==> config.mk <==
export PLATFORM = asap7
export DESIGN_NAME = coreaxitoahbl_wstrb_split_ctrl_flat
export DESIGN_NICKNAME = d
export VERILOG_FILES = /design/src/rtl/coreaxitoahbl_wstrb_split_ctrl_pkg.sv /design/src/rtl/coreaxitoahbl_wstrb_split_ctrl_if.sv /design/src/rtl/coreaxitoahbl_wstrb_split_ctrl_popcntr.sv /design/src/rtl/coreaxitoahbl_wstrb_split_ctrl.sv /design/src/flat_wrapper.sv
export SDC_FILE = /design/constraint.sdc
export NUM_CORES = 1
export LEC_CHECK = 0
export BUFFER_PORTS_ARGS = -buffer_cell BUFx2_ASAP7_75t_R
export CAP_MARGIN = 10
export CORE_MARGIN = 2
export CORE_UTILIZATION = 39
export CORNER = TC
export CTS_CLUSTER_DIAMETER = 30
export DETAILED_ROUTE_END_ITERATION = 10
export GPL_ROUTABILITY_DRIVEN = 0
export PLACE_DENSITY = 0.58
export SYNTH_ARGS = -nofsm -noshare
export SYNTH_HDL_FRONTEND = slang
export SYNTH_SLANG_ARGS = --single-unit
==> constraint.sdc <==
# times in ps, capacitances in fF
create_clock -name ACLK -period 765 [get_ports ACLK]
set_input_delay 38.25 -clock ACLK [delete_from_list [all_inputs] [get_ports ACLK]]
set_output_delay 38.25 -clock ACLK [all_outputs]
set_load 1 [all_outputs]
==> src/rtl/coreaxitoahbl_wstrb_split_ctrl_pkg.sv <==
// Shared definitions for the AXI write-strobe to AHB-Lite transfer splitter:
// HSIZE encodings, FSM states and the aligned transfer-size selector.
package coreaxitoahbl_wstrb_split_ctrl_pkg;

  typedef enum logic [0:0] {
    ST_IDLE  = 1'b0,
    ST_SPLIT = 1'b1
  } state_e;

  localparam logic [2:0] HSIZE_BYTE  = 3'd0;
  localparam logic [2:0] HSIZE_HALF  = 3'd1;
  localparam logic [2:0] HSIZE_WORD  = 3'd2;
  localparam logic [2:0] HSIZE_DWORD = 3'd3;

  // Largest naturally aligned power-of-two transfer that fits the remaining run.
  function automatic logic [2:0] size_sel(input logic [2:0] off, input logic [3:0] len,
                                          input logic dw64);
    logic [2:0] sz;
    if (dw64 && (off == 3'd0) && (len >= 4'd8)) begin
      sz = HSIZE_DWORD;
    end else if ((off[1:0] == 2'd0) && (len >= 4'd4)) begin
      sz = HSIZE_WORD;
    end else if ((off[0] == 1'b0) && (len >= 4'd2)) begin
      sz = HSIZE_HALF;
    end else begin
      sz = HSIZE_BYTE;
    end
    return sz;
  endfunction

  // Byte count carried by an HSIZE encoding (up to 8).
  function automatic logic [3:0] size_bytes(input logic [2:0] sz);
    return 4'd1 << sz;
  endfunction

endpackage

==> src/rtl/coreaxitoahbl_wstrb_split_ctrl_if.sv <==
// Beat-in / transfer-out handshake bundle of the strobe splitter.
interface coreaxitoahbl_wstrb_split_ctrl_if #(
  parameter int AXI_STRBWIDTH = 8,
  parameter int BYTECNT_WIDTH = 12
);
  logic                     BEAT_VALID;
  logic                     BEAT_READY;
  logic [AXI_STRBWIDTH-1:0] BEAT_WSTRB;
  logic                     BEAT_LAST;
  logic                     XFER_VALID;
  logic                     XFER_READY;
  logic [2:0]               XFER_OFFSET;
  logic [2:0]               XFER_SIZE;
  logic                     XFER_BEATEND;
  logic                     STRB_ERR;
  logic                     BURST_DONE;
  logic [BYTECNT_WIDTH-1:0] BYTE_CNT;

  modport slave (
    input  BEAT_VALID, BEAT_WSTRB, BEAT_LAST, XFER_READY,
    output BEAT_READY, XFER_VALID, XFER_OFFSET, XFER_SIZE, XFER_BEATEND,
           STRB_ERR, BURST_DONE, BYTE_CNT
  );

  modport master (
    output BEAT_VALID, BEAT_WSTRB, BEAT_LAST, XFER_READY,
    input  BEAT_READY, XFER_VALID, XFER_OFFSET, XFER_SIZE, XFER_BEATEND,
           STRB_ERR, BURST_DONE, BYTE_CNT
  );
endinterface

==> src/rtl/coreaxitoahbl_wstrb_split_ctrl_popcntr.sv <==
// Strobe population counter: number of set strobe bits when they form one
// contiguous run, 0 for an empty or non-contiguous strobe.
module coreaxitoahbl_wstrb_split_ctrl_popcntr #(
  parameter int AXI_DWIDTH    = 64,
  parameter int AXI_STRBWIDTH = 8
) (
  input  logic [AXI_STRBWIDTH-1:0] i_wstrb,
  output logic [3:0]               o_cnt
);
  localparam int LANES = AXI_DWIDTH / 8;

  logic [AXI_STRBWIDTH-1:0] w_run_start;
  logic [3:0]               w_ones;
  logic [3:0]               w_runs;

  // A lane starts a run when it is set and the lane below it is not.
  assign w_run_start = i_wstrb & ~(i_wstrb << 1);

  // Count set lanes and run starts; only a single run yields a count.
  always_comb begin
    w_ones = 4'd0;
    w_runs = 4'd0;
    for (int i = 0; i < LANES; i++) begin
      w_ones = w_ones + {3'd0, i_wstrb[i]};
      w_runs = w_runs + {3'd0, w_run_start[i]};
    end
    if (w_runs == 4'd1) begin
      o_cnt = w_ones;
    end else begin
      o_cnt = 4'd0;
    end
  end
endmodule

==> src/rtl/coreaxitoahbl_wstrb_split_ctrl.sv <==
// Splits each captured AXI write beat into naturally aligned AHB-Lite
// transfers (8/4/2/1 bytes), one command at a time, and tracks burst bytes.
module coreaxitoahbl_wstrb_split_ctrl #(
  parameter int AXI_DWIDTH    = 64,
  parameter int AXI_STRBWIDTH = 8,
  parameter int BYTECNT_WIDTH = 12
) (
  input logic                           ACLK,
  input logic                           ARESETN,
  coreaxitoahbl_wstrb_split_ctrl_if.slave bus
);
  import coreaxitoahbl_wstrb_split_ctrl_pkg::*;

  localparam logic DW64 = (AXI_DWIDTH == 64);

  state_e                   r_state, w_state_nxt;
  logic [2:0]               r_off, w_off_nxt;
  logic [3:0]               r_len, w_len_nxt;
  logic                     r_last, w_last_nxt;
  logic                     r_first, w_first_nxt;
  logic [BYTECNT_WIDTH-1:0] r_byte_cnt, w_byte_cnt_nxt;
  logic                     r_beat_ready, r_xfer_valid, r_xfer_beatend;
  logic                     r_strb_err, r_burst_done;
  logic [2:0]               r_xfer_offset, r_xfer_size;
  logic                     w_strb_err_nxt, w_burst_done_nxt;
  logic [3:0]               w_popcnt;
  logic [2:0]               w_lsb;
  logic [2:0]               w_cur_size, w_nxt_size;
  logic [3:0]               w_cur_bytes, w_nxt_bytes;
  logic                     w_capture, w_xfer_hs;
  logic [BYTECNT_WIDTH-1:0] w_popcnt_ext;

  coreaxitoahbl_wstrb_split_ctrl_popcntr #(
    .AXI_DWIDTH    (AXI_DWIDTH),
    .AXI_STRBWIDTH (AXI_STRBWIDTH)
  ) u_popcntr (
    .i_wstrb (bus.BEAT_WSTRB),
    .o_cnt   (w_popcnt)
  );

  // Priority encoder: index of the lowest set strobe lane.
  always_comb begin
    w_lsb = 3'd0;
    for (int i = AXI_STRBWIDTH - 1; i >= 0; i--) begin
      if (bus.BEAT_WSTRB[i]) begin
        w_lsb = 3'(i);
      end else begin
        w_lsb = w_lsb;
      end
    end
  end

  // BEAT_READY is only high in IDLE, so it alone qualifies a capture.
  assign w_capture    = r_beat_ready & bus.BEAT_VALID;
  assign w_xfer_hs    = r_xfer_valid & bus.XFER_READY;
  assign w_popcnt_ext = {{(BYTECNT_WIDTH-4){1'b0}}, w_popcnt};
  assign w_cur_size   = size_sel(r_off, r_len, DW64);
  assign w_cur_bytes  = size_bytes(w_cur_size);
  assign w_nxt_size   = size_sel(w_off_nxt, w_len_nxt, DW64);
  assign w_nxt_bytes  = size_bytes(w_nxt_size);

  // Next-state, beat bookkeeping and pulse decisions.
  always_comb begin
    w_state_nxt      = r_state;
    w_off_nxt        = r_off;
    w_len_nxt        = r_len;
    w_last_nxt       = r_last;
    w_first_nxt      = r_first;
    w_byte_cnt_nxt   = r_byte_cnt;
    w_strb_err_nxt   = 1'b0;
    w_burst_done_nxt = 1'b0;
    case (r_state)
      ST_IDLE: begin
        if (w_capture) begin
          w_off_nxt   = w_lsb;
          w_len_nxt   = w_popcnt;
          w_last_nxt  = bus.BEAT_LAST;
          w_first_nxt = bus.BEAT_LAST;
          if (r_first) begin
            w_byte_cnt_nxt = w_popcnt_ext;
          end else begin
            w_byte_cnt_nxt = r_byte_cnt + w_popcnt_ext;
          end
          if (w_popcnt != 4'd0) begin
            w_state_nxt = ST_SPLIT;
          end else begin
            // Empty or rejected beat: nothing to transfer.
            w_strb_err_nxt   = (bus.BEAT_WSTRB != '0);
            w_burst_done_nxt = bus.BEAT_LAST;
          end
        end else begin
          w_state_nxt = ST_IDLE;
        end
      end
      ST_SPLIT: begin
        if (w_xfer_hs) begin
          // An 8-byte step wraps the 3-bit offset back to lane 0.
          w_off_nxt = r_off + w_cur_bytes[2:0];
          w_len_nxt = r_len - w_cur_bytes;
          if (r_len == w_cur_bytes) begin
            w_state_nxt      = ST_IDLE;
            w_burst_done_nxt = r_last;
          end else begin
            w_state_nxt = ST_SPLIT;
          end
        end else begin
          w_state_nxt = ST_SPLIT;
        end
      end
      default: begin
        w_state_nxt = ST_IDLE;
      end
    endcase
  end

  // State, beat context and registered outputs.
  always_ff @(posedge ACLK or negedge ARESETN) begin
    if (!ARESETN) begin
      r_state        <= ST_IDLE;
      r_off          <= 3'd0;
      r_len          <= 4'd0;
      r_last         <= 1'b0;
      r_first        <= 1'b1;
      r_byte_cnt     <= '0;
      r_beat_ready   <= 1'b0;
      r_xfer_valid   <= 1'b0;
      r_xfer_offset  <= 3'd0;
      r_xfer_size    <= 3'd0;
      r_xfer_beatend <= 1'b0;
      r_strb_err     <= 1'b0;
      r_burst_done   <= 1'b0;
    end else begin
      r_state        <= w_state_nxt;
      r_off          <= w_off_nxt;
      r_len          <= w_len_nxt;
      r_last         <= w_last_nxt;
      r_first        <= w_first_nxt;
      r_byte_cnt     <= w_byte_cnt_nxt;
      r_beat_ready   <= (w_state_nxt == ST_IDLE);
      r_xfer_valid   <= (w_state_nxt == ST_SPLIT);
      r_xfer_offset  <= (w_state_nxt == ST_SPLIT) ? w_off_nxt : 3'd0;
      r_xfer_size    <= (w_state_nxt == ST_SPLIT) ? w_nxt_size : 3'd0;
      r_xfer_beatend <= (w_state_nxt == ST_SPLIT) && (w_len_nxt == w_nxt_bytes);
      r_strb_err     <= w_strb_err_nxt;
      r_burst_done   <= w_burst_done_nxt;
    end
  end

  assign bus.BEAT_READY   = r_beat_ready;
  assign bus.XFER_VALID   = r_xfer_valid;
  assign bus.XFER_OFFSET  = r_xfer_offset;
  assign bus.XFER_SIZE    = r_xfer_size;
  assign bus.XFER_BEATEND = r_xfer_beatend;
  assign bus.STRB_ERR     = r_strb_err;
  assign bus.BURST_DONE   = r_burst_done;
  assign bus.BYTE_CNT     = r_byte_cnt;
endmodule
==> src/flat_wrapper.sv <==
// flat-port wrapper written by rule: the top's interface ports become plain ports
module coreaxitoahbl_wstrb_split_ctrl_flat import coreaxitoahbl_wstrb_split_ctrl_pkg::*;
#(
  parameter int AXI_DWIDTH    = 64,
  parameter int AXI_STRBWIDTH = 8,
  parameter int BYTECNT_WIDTH = 12
)
  (ACLK, ARESETN, bus_BEAT_VALID, bus_BEAT_WSTRB, bus_BEAT_LAST, bus_XFER_READY, bus_BEAT_READY, bus_XFER_VALID, bus_XFER_OFFSET, bus_XFER_SIZE, bus_XFER_BEATEND, bus_STRB_ERR, bus_BURST_DONE, bus_BYTE_CNT);
  coreaxitoahbl_wstrb_split_ctrl_if #(.AXI_STRBWIDTH(AXI_STRBWIDTH), .BYTECNT_WIDTH(BYTECNT_WIDTH)) bus_i ();
  input logic ACLK;
  input logic ARESETN;
  input wire logic [$bits(bus_i.BEAT_VALID)-1:0] bus_BEAT_VALID;
  input wire logic [$bits(bus_i.BEAT_WSTRB)-1:0] bus_BEAT_WSTRB;
  input wire logic [$bits(bus_i.BEAT_LAST)-1:0] bus_BEAT_LAST;
  input wire logic [$bits(bus_i.XFER_READY)-1:0] bus_XFER_READY;
  output wire logic [$bits(bus_i.BEAT_READY)-1:0] bus_BEAT_READY;
  output wire logic [$bits(bus_i.XFER_VALID)-1:0] bus_XFER_VALID;
  output wire logic [$bits(bus_i.XFER_OFFSET)-1:0] bus_XFER_OFFSET;
  output wire logic [$bits(bus_i.XFER_SIZE)-1:0] bus_XFER_SIZE;
  output wire logic [$bits(bus_i.XFER_BEATEND)-1:0] bus_XFER_BEATEND;
  output wire logic [$bits(bus_i.STRB_ERR)-1:0] bus_STRB_ERR;
  output wire logic [$bits(bus_i.BURST_DONE)-1:0] bus_BURST_DONE;
  output wire logic [$bits(bus_i.BYTE_CNT)-1:0] bus_BYTE_CNT;
  assign bus_i.BEAT_VALID = bus_BEAT_VALID;
  assign bus_i.BEAT_WSTRB = bus_BEAT_WSTRB;
  assign bus_i.BEAT_LAST = bus_BEAT_LAST;
  assign bus_i.XFER_READY = bus_XFER_READY;
  assign bus_BEAT_READY = bus_i.BEAT_READY;
  assign bus_XFER_VALID = bus_i.XFER_VALID;
  assign bus_XFER_OFFSET = bus_i.XFER_OFFSET;
  assign bus_XFER_SIZE = bus_i.XFER_SIZE;
  assign bus_XFER_BEATEND = bus_i.XFER_BEATEND;
  assign bus_STRB_ERR = bus_i.STRB_ERR;
  assign bus_BURST_DONE = bus_i.BURST_DONE;
  assign bus_BYTE_CNT = bus_i.BYTE_CNT;
  coreaxitoahbl_wstrb_split_ctrl #(.AXI_DWIDTH(AXI_DWIDTH), .AXI_STRBWIDTH(AXI_STRBWIDTH), .BYTECNT_WIDTH(BYTECNT_WIDTH)) u_core (.ACLK(ACLK), .ARESETN(ARESETN), .bus(bus_i));
endmodule
==> results.cfg, run 1 <==
[critical_path]
rr_worst_depth = 15
reg2reg_from = u_core.r_len[2]$_DFF_PN0_
crit_path_start = bus_BEAT_WSTRB[1]
path_class = in2reg
crit_path_end_kind = flop
crit_path_max_fanout = 4
cp.arrival_ps = 618
critPathLaunchType = primary input
critical_path_required_ps = 796

[global_route]
grt_max_degree = 32
overflow = 0
grt_pass1_vias = 2325
grt_pass1_wl_um = 1140
grt_use_total_pct = 4.74

[pwr]
power_w = 0.000335
cellLeakagePower_nw = 26.2
ir_drop_mv = 1.86
power.density_mw_per_mm2 = 8260

[detailed_routing]
drt-m2-wl_um = 292
wl_per_cell_um = 1.70
route.m3.wl_um = 317
dr.pass1.iters = 3
drt-total-wl_um = 690
drc = 0
ant_nets = 0
wl_m4_um = 63
vias = 2460
drt_iter0_markers = 40
viasPerCell = 6.07

[die]
start_util_pct = 40.6
rows = 34
die_h_um = 13.5
ios = 36
dieArea_sq_um = 182
die_w_um = 13.5
fp.coreArea_sq_um = 86.3

[timing]
skew_ps = 6.34
tightest_slew_ps = 145
grt_setup_unrepaired = false
hold_viol = 0
whs_ps = 3.86
fin_setup_tns_ps = 0
finalSetupViolations = 0
fin_crit_ps = 587
post-route-period-util_pct = 76.7
slew_headroom_pct = 54.7
slew_violations = 0
fmax_mhz = 1700

[flow_run]
cap_violations = 0

[cts]
clk_pin_slew_ps = 30
cts_buffers = 5
clock_tree.buffer_depth = 2
htreeDepth = 2
cts_setup_buffers = 0
cts_hold_buf = 0
root_buffer = BUFx2
clk_latency_ps = 51
post_cts_resized = 0
cts.sinks = 31
cts_tree = done

[placed_design]
placed_cell_area_sq_um = 39.8
portBuffers = 34
hpwl_um = 560

[layout]
antennaDiodeCount = 0
final_core_util_pct = 47.0
areaGrowthSynthToFinish_pct = 15.8
fill_cells = 509
drive_above_1_share_pct = 32.6
final_nets = 359
final_cell_area_sq_um = 40.5

[run_status]
status = finished, final reports clean

[synth]
yosysUniqueCellTypes = 40
yosys_register_bits = 31
yosysSeqAreaShare_pct = 33.6
syn_area_per_cell_sq_um = 0.126
syn_area_sq_um = 35.0
synth_cells = 278
synthFlopType = DFFASRHQNx1
async_reset_ff_share_pct = 100
yosys_warnings = 1

[worst_hold_path]
hold_class = in2async
-- worst max-delay path, stage by stage --
cell and delay, ps:
BUFx2 22, INVx2 17, FAx1 57, FAx1 67, INVx1 20, FAx1 75
INVx1 30, NAND2x1 13, XNOR2x2 32, NAND2x1 15, FAx1 48, OA21x2 35
OA21x2 23, OA21x2 24, AND4x1 43, AND3x1 34, OA21x2 24
-- metrics by stage --
stage	worst slack (ps)	std cells
detailed placement	128	398
finish	178	405
floorplan	194	308
global route	159	405
CTS	180	405
global placement	144	398
-- routing by layer --
metal	GRT usage, %	up-vias	share of wire (%)
M6	0	0	0
M1	-	970	-
M3	8.75	113	46
M2	11.5	1363	42
M5	1.30	0	2.3
M4	1.64	14	9.1
M7	0	-	0
-- layout make-up --
type | instances | area (sq um) | share of cell area (%)
clock buffers | 7 | 0.744 | 1.83
well taps | 68 | 1.98 | 4.89
inverters | 59 | 2.77 | 6.83
tie cells | 32 | 1.40 | 3.45
flip-flops and latches | 31 | 11.8 | 29.0
repair buffers | 34 | 2.48 | 6.11
multi-input cells | 174 | 19.4 | 47.9
-- Yosys cell counts, drive strengths merged, types with 3 or more instances --
master / instances / area share, %
INV: 59 / 7.9
AOI211: 3 / 1.5
OA211: 7 / 2.3
AND3: 14 / 3.5
OR2: 5 / 1.5
OR4: 4 / 1.2
OAI21: 5 / 1.7
AND4: 3 / 0.87
XNOR2: 9 / 4.1
OA21: 10 / 2.9
AO21: 18 / 4.5
FA: 9 / 5.2
OR3: 6 / 1.5
AO221: 3 / 1.3
AND2: 24 / 6.0
NOR2: 8 / 2.0
AO32: 3 / 1.0
BUF: 12 / 2.8
AOI21: 7 / 2.3
AND5: 4 / 1.8
DFFASRHQN: 31 / 34
NAND2: 23 / 5.7
-- layout by cell type, fill, tap and decap left out, drive strengths merged, types with 10 or more instances in the layout --
cell type,synthesis,final
INV,59,59
BUF,12,41
DFFASRHQN,31,31
TIEHI,1,31
AND2,24,24
NAND2,23,23
AO21,18,18
AND3,14,14
OA21,10,10
-- path summary, 6_finish.rpt --
check / endpoint / slack (ps)
setup / recovery: u_core.bus.BYTE_CNT[10]$_DFFE_PN0P_ / 178
hold / removal: u_core.bus.BYTE_CNT[2]$_DFFE_PN0P_ / 4
setup reg to reg: u_core.bus.XFER_BEATEND$_DFF_PN0_ / 233
hold reg to reg: u_core.bus.BYTE_CNT[3]$_DFFE_PN0P_ / 60
max in group asynchronous: u_core.r_first$_DFFE_PN1P_ / 687
min in group ACLK: u_core.r_last$_DFFE_PN0P_ / 13
-- power by group --
group          leakage [nW]  switching [W]  internal [W]
Sequential             5.13      0.0000238     0.0000718
Clock                 0.887      0.0000166     0.0000165
Combinational          20.2       0.000104      0.000102
Total                  26.2       0.000144      0.000190
-- sequential cells by signal, indices dropped and copies added, names as in the netlist, 2 cells and up --
register	flops
u_core.bus.XFER_OFFSET	3
u_core.bus.BYTE_CNT	12
u_core.bus.XFER_SIZE	2
u_core.r_off	3
u_core.r_len	4
-- logic make-up (layout without fill, tap and decap cells) --
logic type | Yosys count | in the layout | share of synthesized area [%]
buf+inv | 71 | 100 | 10.7
compound gates | 61 | 61 | 20.2
simple gates | 94 | 94 | 25.4
other cells | 2 | 32 | 0.250
flops | 31 | 31 | 33.6
fa+ha+maj | 9 | 9 | 5.25
xor+xnor | 10 | 10 | 4.58
(Power assumes the default switching activity.)
==> run 2, diff against run 1 <==
clock period = 590 ps   (was 765 ps; I/O delays follow)
==> results.cfg, run 2 (synthesis results as in run 1) <==
[die]
fp.coreArea_sq_um = 86.3
rows = 34
start_util_pct = 40.6
die_h_um = 13.5
ios = 36
die_w_um = 13.5
dieArea_sq_um = 182

[cts]
root_buffer = BUFx2
clk_pin_slew_ps = 32
clk_latency_ps = 51
cts.sinks = 31
clock_tree.buffer_depth = 2
post_cts_resized = 0
htreeDepth = 2
cts_buffers = 5
cts_tree = done

[critical_path]
rr_worst_depth = 15
critPathLaunchType = primary input
cp.arrival_ps = 595
crit_path_end = u_core.bus.BYTE_CNT[10]$_DFFE_PN0P_
crit_path_max_fanout = 4
timing.rr.end = u_core.bus.XFER_BEATEND$_DFF_PN0_
crit_path_end_kind = flop
path_class = in2reg
reg2reg_from = u_core.r_len[2]$_DFF_PN0_
crit_path_start = bus_BEAT_WSTRB[0]
critical_path_required_ps = 624
r2r_setup_slack_ps = 57

[layout]
final_nets = 370
drive_above_1_share_pct = 35.0
fin_cells = 417
areaGrowthSynthToFinish_pct = 18.7
final_cell_area_sq_um = 41.6
layout_commonest_cell = INVx1
antennaDiodeCount = 0
largest_reg_flops = 12
layout_common_cells = INVx1, BUFx2, DFFASRHQNx1, TIEHIx1, AND2x2

[global_route]
grt_max_degree = 32
overflow = 0
grt_pass1_vias = 2454
grt_use_total_pct = 4.88
grt_pass1_wl_um = 1170

[detailed_routing]
drc = 0
drt-m2-wl_um = 305
drt_iter0_markers = 63
wl_m4_um = 54
drt-total-wl_um = 704
vias = 2563
ant_nets = 0
dr.pass1.iters = 3
wl_per_cell_um = 1.69
route.m3.wl_um = 327
viasPerCell = 6.15

[timing]
slew_violations = 0
whs_ps = 8.35
fmax_mhz = 1780
skew_ps = 4.46
hold_viol = 0
tightest_slew_ps = 141
finalSetupViolations = 0
grt_setup_unrepaired = false
slew_headroom_pct = 55.8
fin_setup_tns_ps = 0
post-route-period-util_pct = 95.1
fin_crit_ps = 561

[pwr]
power.density_mw_per_mm2 = 10600
cellLeakagePower_nw = 27.4
ir_drop_mv = 2.57

[placed_design]
place_inst = 407
hpwl_um = 566
portBuffers = 34
placed_cell_area_sq_um = 40.6

[worst_hold_path]
hold_class = in2async

[flow_run]
cap_violations = 0

[run_status]
status = finished, final reports clean
## run 2: changes by cell type in the layout (fill, tap and decap cells not counted)
cell | before | now
BUFx3 | 0 | 9
BUFx2 | 39 | 41
INVx3 | 1 | 2
## run 2: critical path, cell delays in order
cell and delay, ps:
BUFx2 17, INVx1 13, FAx1 60, FAx1 68, INVx1 20, FAx1 70
INVx1 28, NAND2x1 13, XNOR2x2 32, NAND2x1 15, FAx1 47, OA21x2 36
OA21x2 23, OA21x2 23, AND4x1 43, AND3x1 32, OA21x2 23
## run 2: worst min path at each step
stage,endpoint,depth (start not counted),start,slack (ps)
2_1_floorplan,u_core.r_first$_DFFE_PN1P_,0,ARESETN,3
3_3_place_gp,u_core.bus.BYTE_CNT[3]$_DFFE_PN0P_,1,ARESETN,58
3_5_place_dp,u_core.bus.BYTE_CNT[3]$_DFFE_PN0P_,1,ARESETN,58
4_1_cts,u_core.bus.BYTE_CNT[3]$_DFFE_PN0P_,2,ARESETN,12
5_1_grt,u_core.bus.BYTE_CNT[7]$_DFFE_PN0P_,2,ARESETN,6
6_report,u_core.bus.BYTE_CNT[7]$_DFFE_PN0P_,2,ARESETN,8
## run 2: power by group
part | switching (W) | internal (W)
registers | 0.0000266 | 0.0000931
logic | 0.000142 | 0.000136
clock network | 0.0000221 | 0.0000220
## run 2: cell type report
type | count | area, sq um
Timing Repair Buffer | 45 | 3.41
Clock inverter | 1 | 0.0729
Tap cell | 68 | 1.98
Sequential cell | 31 | 11.8
Clock buffer | 7 | 0.744
Tie cell | 32 | 1.40
Inverter | 59 | 2.77
Fill cell | 483 | 44.7
Multi-Input combinational cell | 174 | 19.4
## run 2: metal layers
layer | vias up | share of wire, % | GRT usage (%)
M5 | 0 | 2.3 | 1.50
M2 | 1431 | 43 | 11.7
M6 | 0 | 0 | 0
M3 | 123 | 46 | 9.40
M7 | - | 0 | 0
M1 | 993 | - | -
M4 | 16 | 7.7 | 1.20
## run 2: what timing repair did
action / CTS / global route
endpoints found under the setup margin: 0 / 0
setup buffers: 0 / 0
hold buffers: 2 / 0
hold endpoints to repair: 14 / 0
## run 2: metrics by stage
step           power, W  utilization [%]  worst slack [ps]
4_1_cts        0.000444             48.2              30.5
5_1_grt        0.000463             48.2              9.77
2_1_floorplan  0.000357                -              28.1
3_3_place_gp   0.000399             47.1             -8.73
6_report       0.000441             48.2              28.9
3_5_place_dp   0.000400             47.1             -23.6
==> run 3, diff against run 2 <==
CORE_UTILIZATION = 59   (was 39)
PLACE_DENSITY = 0.82   (was 0.58)
==> results.cfg, run 3 (synthesis results as in run 1) <==
[timing]
finalSetupViolations = 0
post-route-period-util_pct = 90.3
slew_headroom_pct = 53.7
skew_ps = 4.17
slew_violations = 0
fin_setup_tns_ps = 0
grt_setup_unrepaired = false
setup_ws_ps = 57.2
fin_crit_ps = 533
tightest_slew_ps = 148
hold_viol = 0
fmax_mhz = 1880

[die]
dieArea_sq_um = 137
ios = 36
die_w_um = 11.7
start_util_pct = 63.1
rows = 27
fp.coreArea_sq_um = 55.5
die_h_um = 11.7

[layout]
areaGrowthSynthToFinish_pct = 16.7
fin_cells = 401
drive_above_1_share_pct = 34.6
largest_reg_flops = 12
fill_cells = 319
final_cell_area_sq_um = 40.9
antennaDiodeCount = 0
layout_commonest_cell = INVx1
layout_common_cells = INVx1, BUFx2, DFFASRHQNx1, TIEHIx1, AND2x2
final_nets = 368

[critical_path]
path_class = in2reg
cp.arrival_ps = 566
cpPeakStageDelay_ps = 69
timing.rr.end = u_core.bus.XFER_BEATEND$_DFF_PN0_
cp_num_buf_inv = 4
cp_slowest_cell = FAx1
crit_path_end_kind = flop
critical_path_required_ps = 623
crit_chain = BUFx2 > INVx1 > FAx1 > FAx1 > INVx1 > FAx1 > INVx1 > NAND2x1 > XNOR2x2 > NAND2x1 > FAx1 > OA21x2 > OA21x2 > OA21x2 > AND4x1 > AND3x1 > OA21x2
crit_path_max_fanout = 4
rr_worst_depth = 15
cp.depth = 17
critPathLaunchType = primary input
critPathTopFamily = adder cells
reg2reg_from = u_core.r_len[2]$_DFF_PN0_
r2r_setup_slack_ps = 67

[cts]
cts.sinks = 31
root_buffer = BUFx2
clk_pin_slew_ps = 29
cts_setup_buffers = 0
clk_latency_ps = 50
clock_tree.buffer_depth = 2
cts_tree = done
htreeDepth = 2
post_cts_resized = 0
cts_hold_buf = 1
cts_buffers = 5

[detailed_routing]
drt-total-wl_um = 653
drc = 0
ant_nets = 0
dr.pass1.iters = 3
vias = 2504
viasPerCell = 6.24
drt_iter0_markers = 66
wl_per_cell_um = 1.63

[worst_hold_path]
min_from = bus_BEAT_LAST
hold_class = in2reg
min_path_cells = 2
whs_endpoint = u_core.r_last$_DFFE_PN0P_

[pwr]
cellLeakagePower_nw = 27.1
power_w = 0.000437
ir_drop_mv = 2.65
power.density_mw_per_mm2 = 10700

[placed_design]
hpwl_um = 531
placed_cell_area_sq_um = 40.1
portBuffers = 34
dp_slack_ps = 3.50
place_inst = 392

[global_route]
grt_max_degree = 32
grt_pass1_vias = 2321
overflow = 0
grt_pass1_wl_um = 1070
grt_use_total_pct = 5.92

[run_status]
status = finished, final reports clean

[flow_run]
cap_violations = 0
## run 3: metrics by stage
| stage | hold WS (ps) | util, % |
|---|---|---|
| 2_1_floorplan | 2.83 | - |
| 3_3_place_gp | 56.8 | 72.2 |
| 3_5_place_dp | 57.0 | 72.2 |
| 4_1_cts | 2.43 | 73.7 |
| 5_1_grt | 0.884 | 73.7 |
| 6_report | 2.12 | 73.7 |
## run 3: layout make-up
class / instances / area, sq um / area share [%]
multi-input cells: 174 / 19.4 / 47.5
flip-flops and latches: 31 / 11.8 / 28.7
repair buffers: 43 / 3.25 / 7.95
inverters: 59 / 2.77 / 6.78
well taps: 54 / 1.57 / 3.85
tie cells: 32 / 1.40 / 3.42
clock buffers: 8 / 0.714 / 1.75
## run 3: report_power, final
part	internal (W)	leakage [nW]	switching (W)
clock	0.0000190	0.784	0.0000206
sequential	0.0000931	5.13	0.0000263
combinational	0.000136	21.2	0.000142
total	0.000248	27.1	0.000189
## run 3: metal layers
| metal | routed length [um] | vias to the layer above | GRT usage [%] |
|---|---|---|---|
| M6 | 0 | 0 | 0 |
| M4 | 71 | 17 | 2.45 |
| M1 | - | 989 | - |
| M7 | 0 | - | 0 |
| M2 | 244 | 1354 | 12.9 |
| M3 | 325 | 144 | 12.1 |
| M5 | 12 | 0 | 1.29 |
## run 3: worst max-delay path by stage
stage / startpoint / endpoint / slack, ps
6_report: bus_BEAT_WSTRB[0] / u_core.bus.BYTE_CNT[10]$_DFFE_PN0P_ / 57
5_1_grt: bus_BEAT_WSTRB[0] / u_core.bus.BYTE_CNT[10]$_DFFE_PN0P_ / 36
4_1_cts: bus_BEAT_WSTRB[0] / u_core.bus.BYTE_CNT[10]$_DFFE_PN0P_ / 56
3_5_place_dp: bus_BEAT_WSTRB[0] / u_core.bus.BYTE_CNT[9]$_DFFE_PN0P_ / 4
3_3_place_gp: bus_BEAT_WSTRB[0] / u_core.bus.BYTE_CNT[10]$_DFFE_PN0P_ / 15
2_1_floorplan: bus_BEAT_WSTRB[0] / u_core.bus.BYTE_CNT[10]$_DFFE_PN0P_ / 28
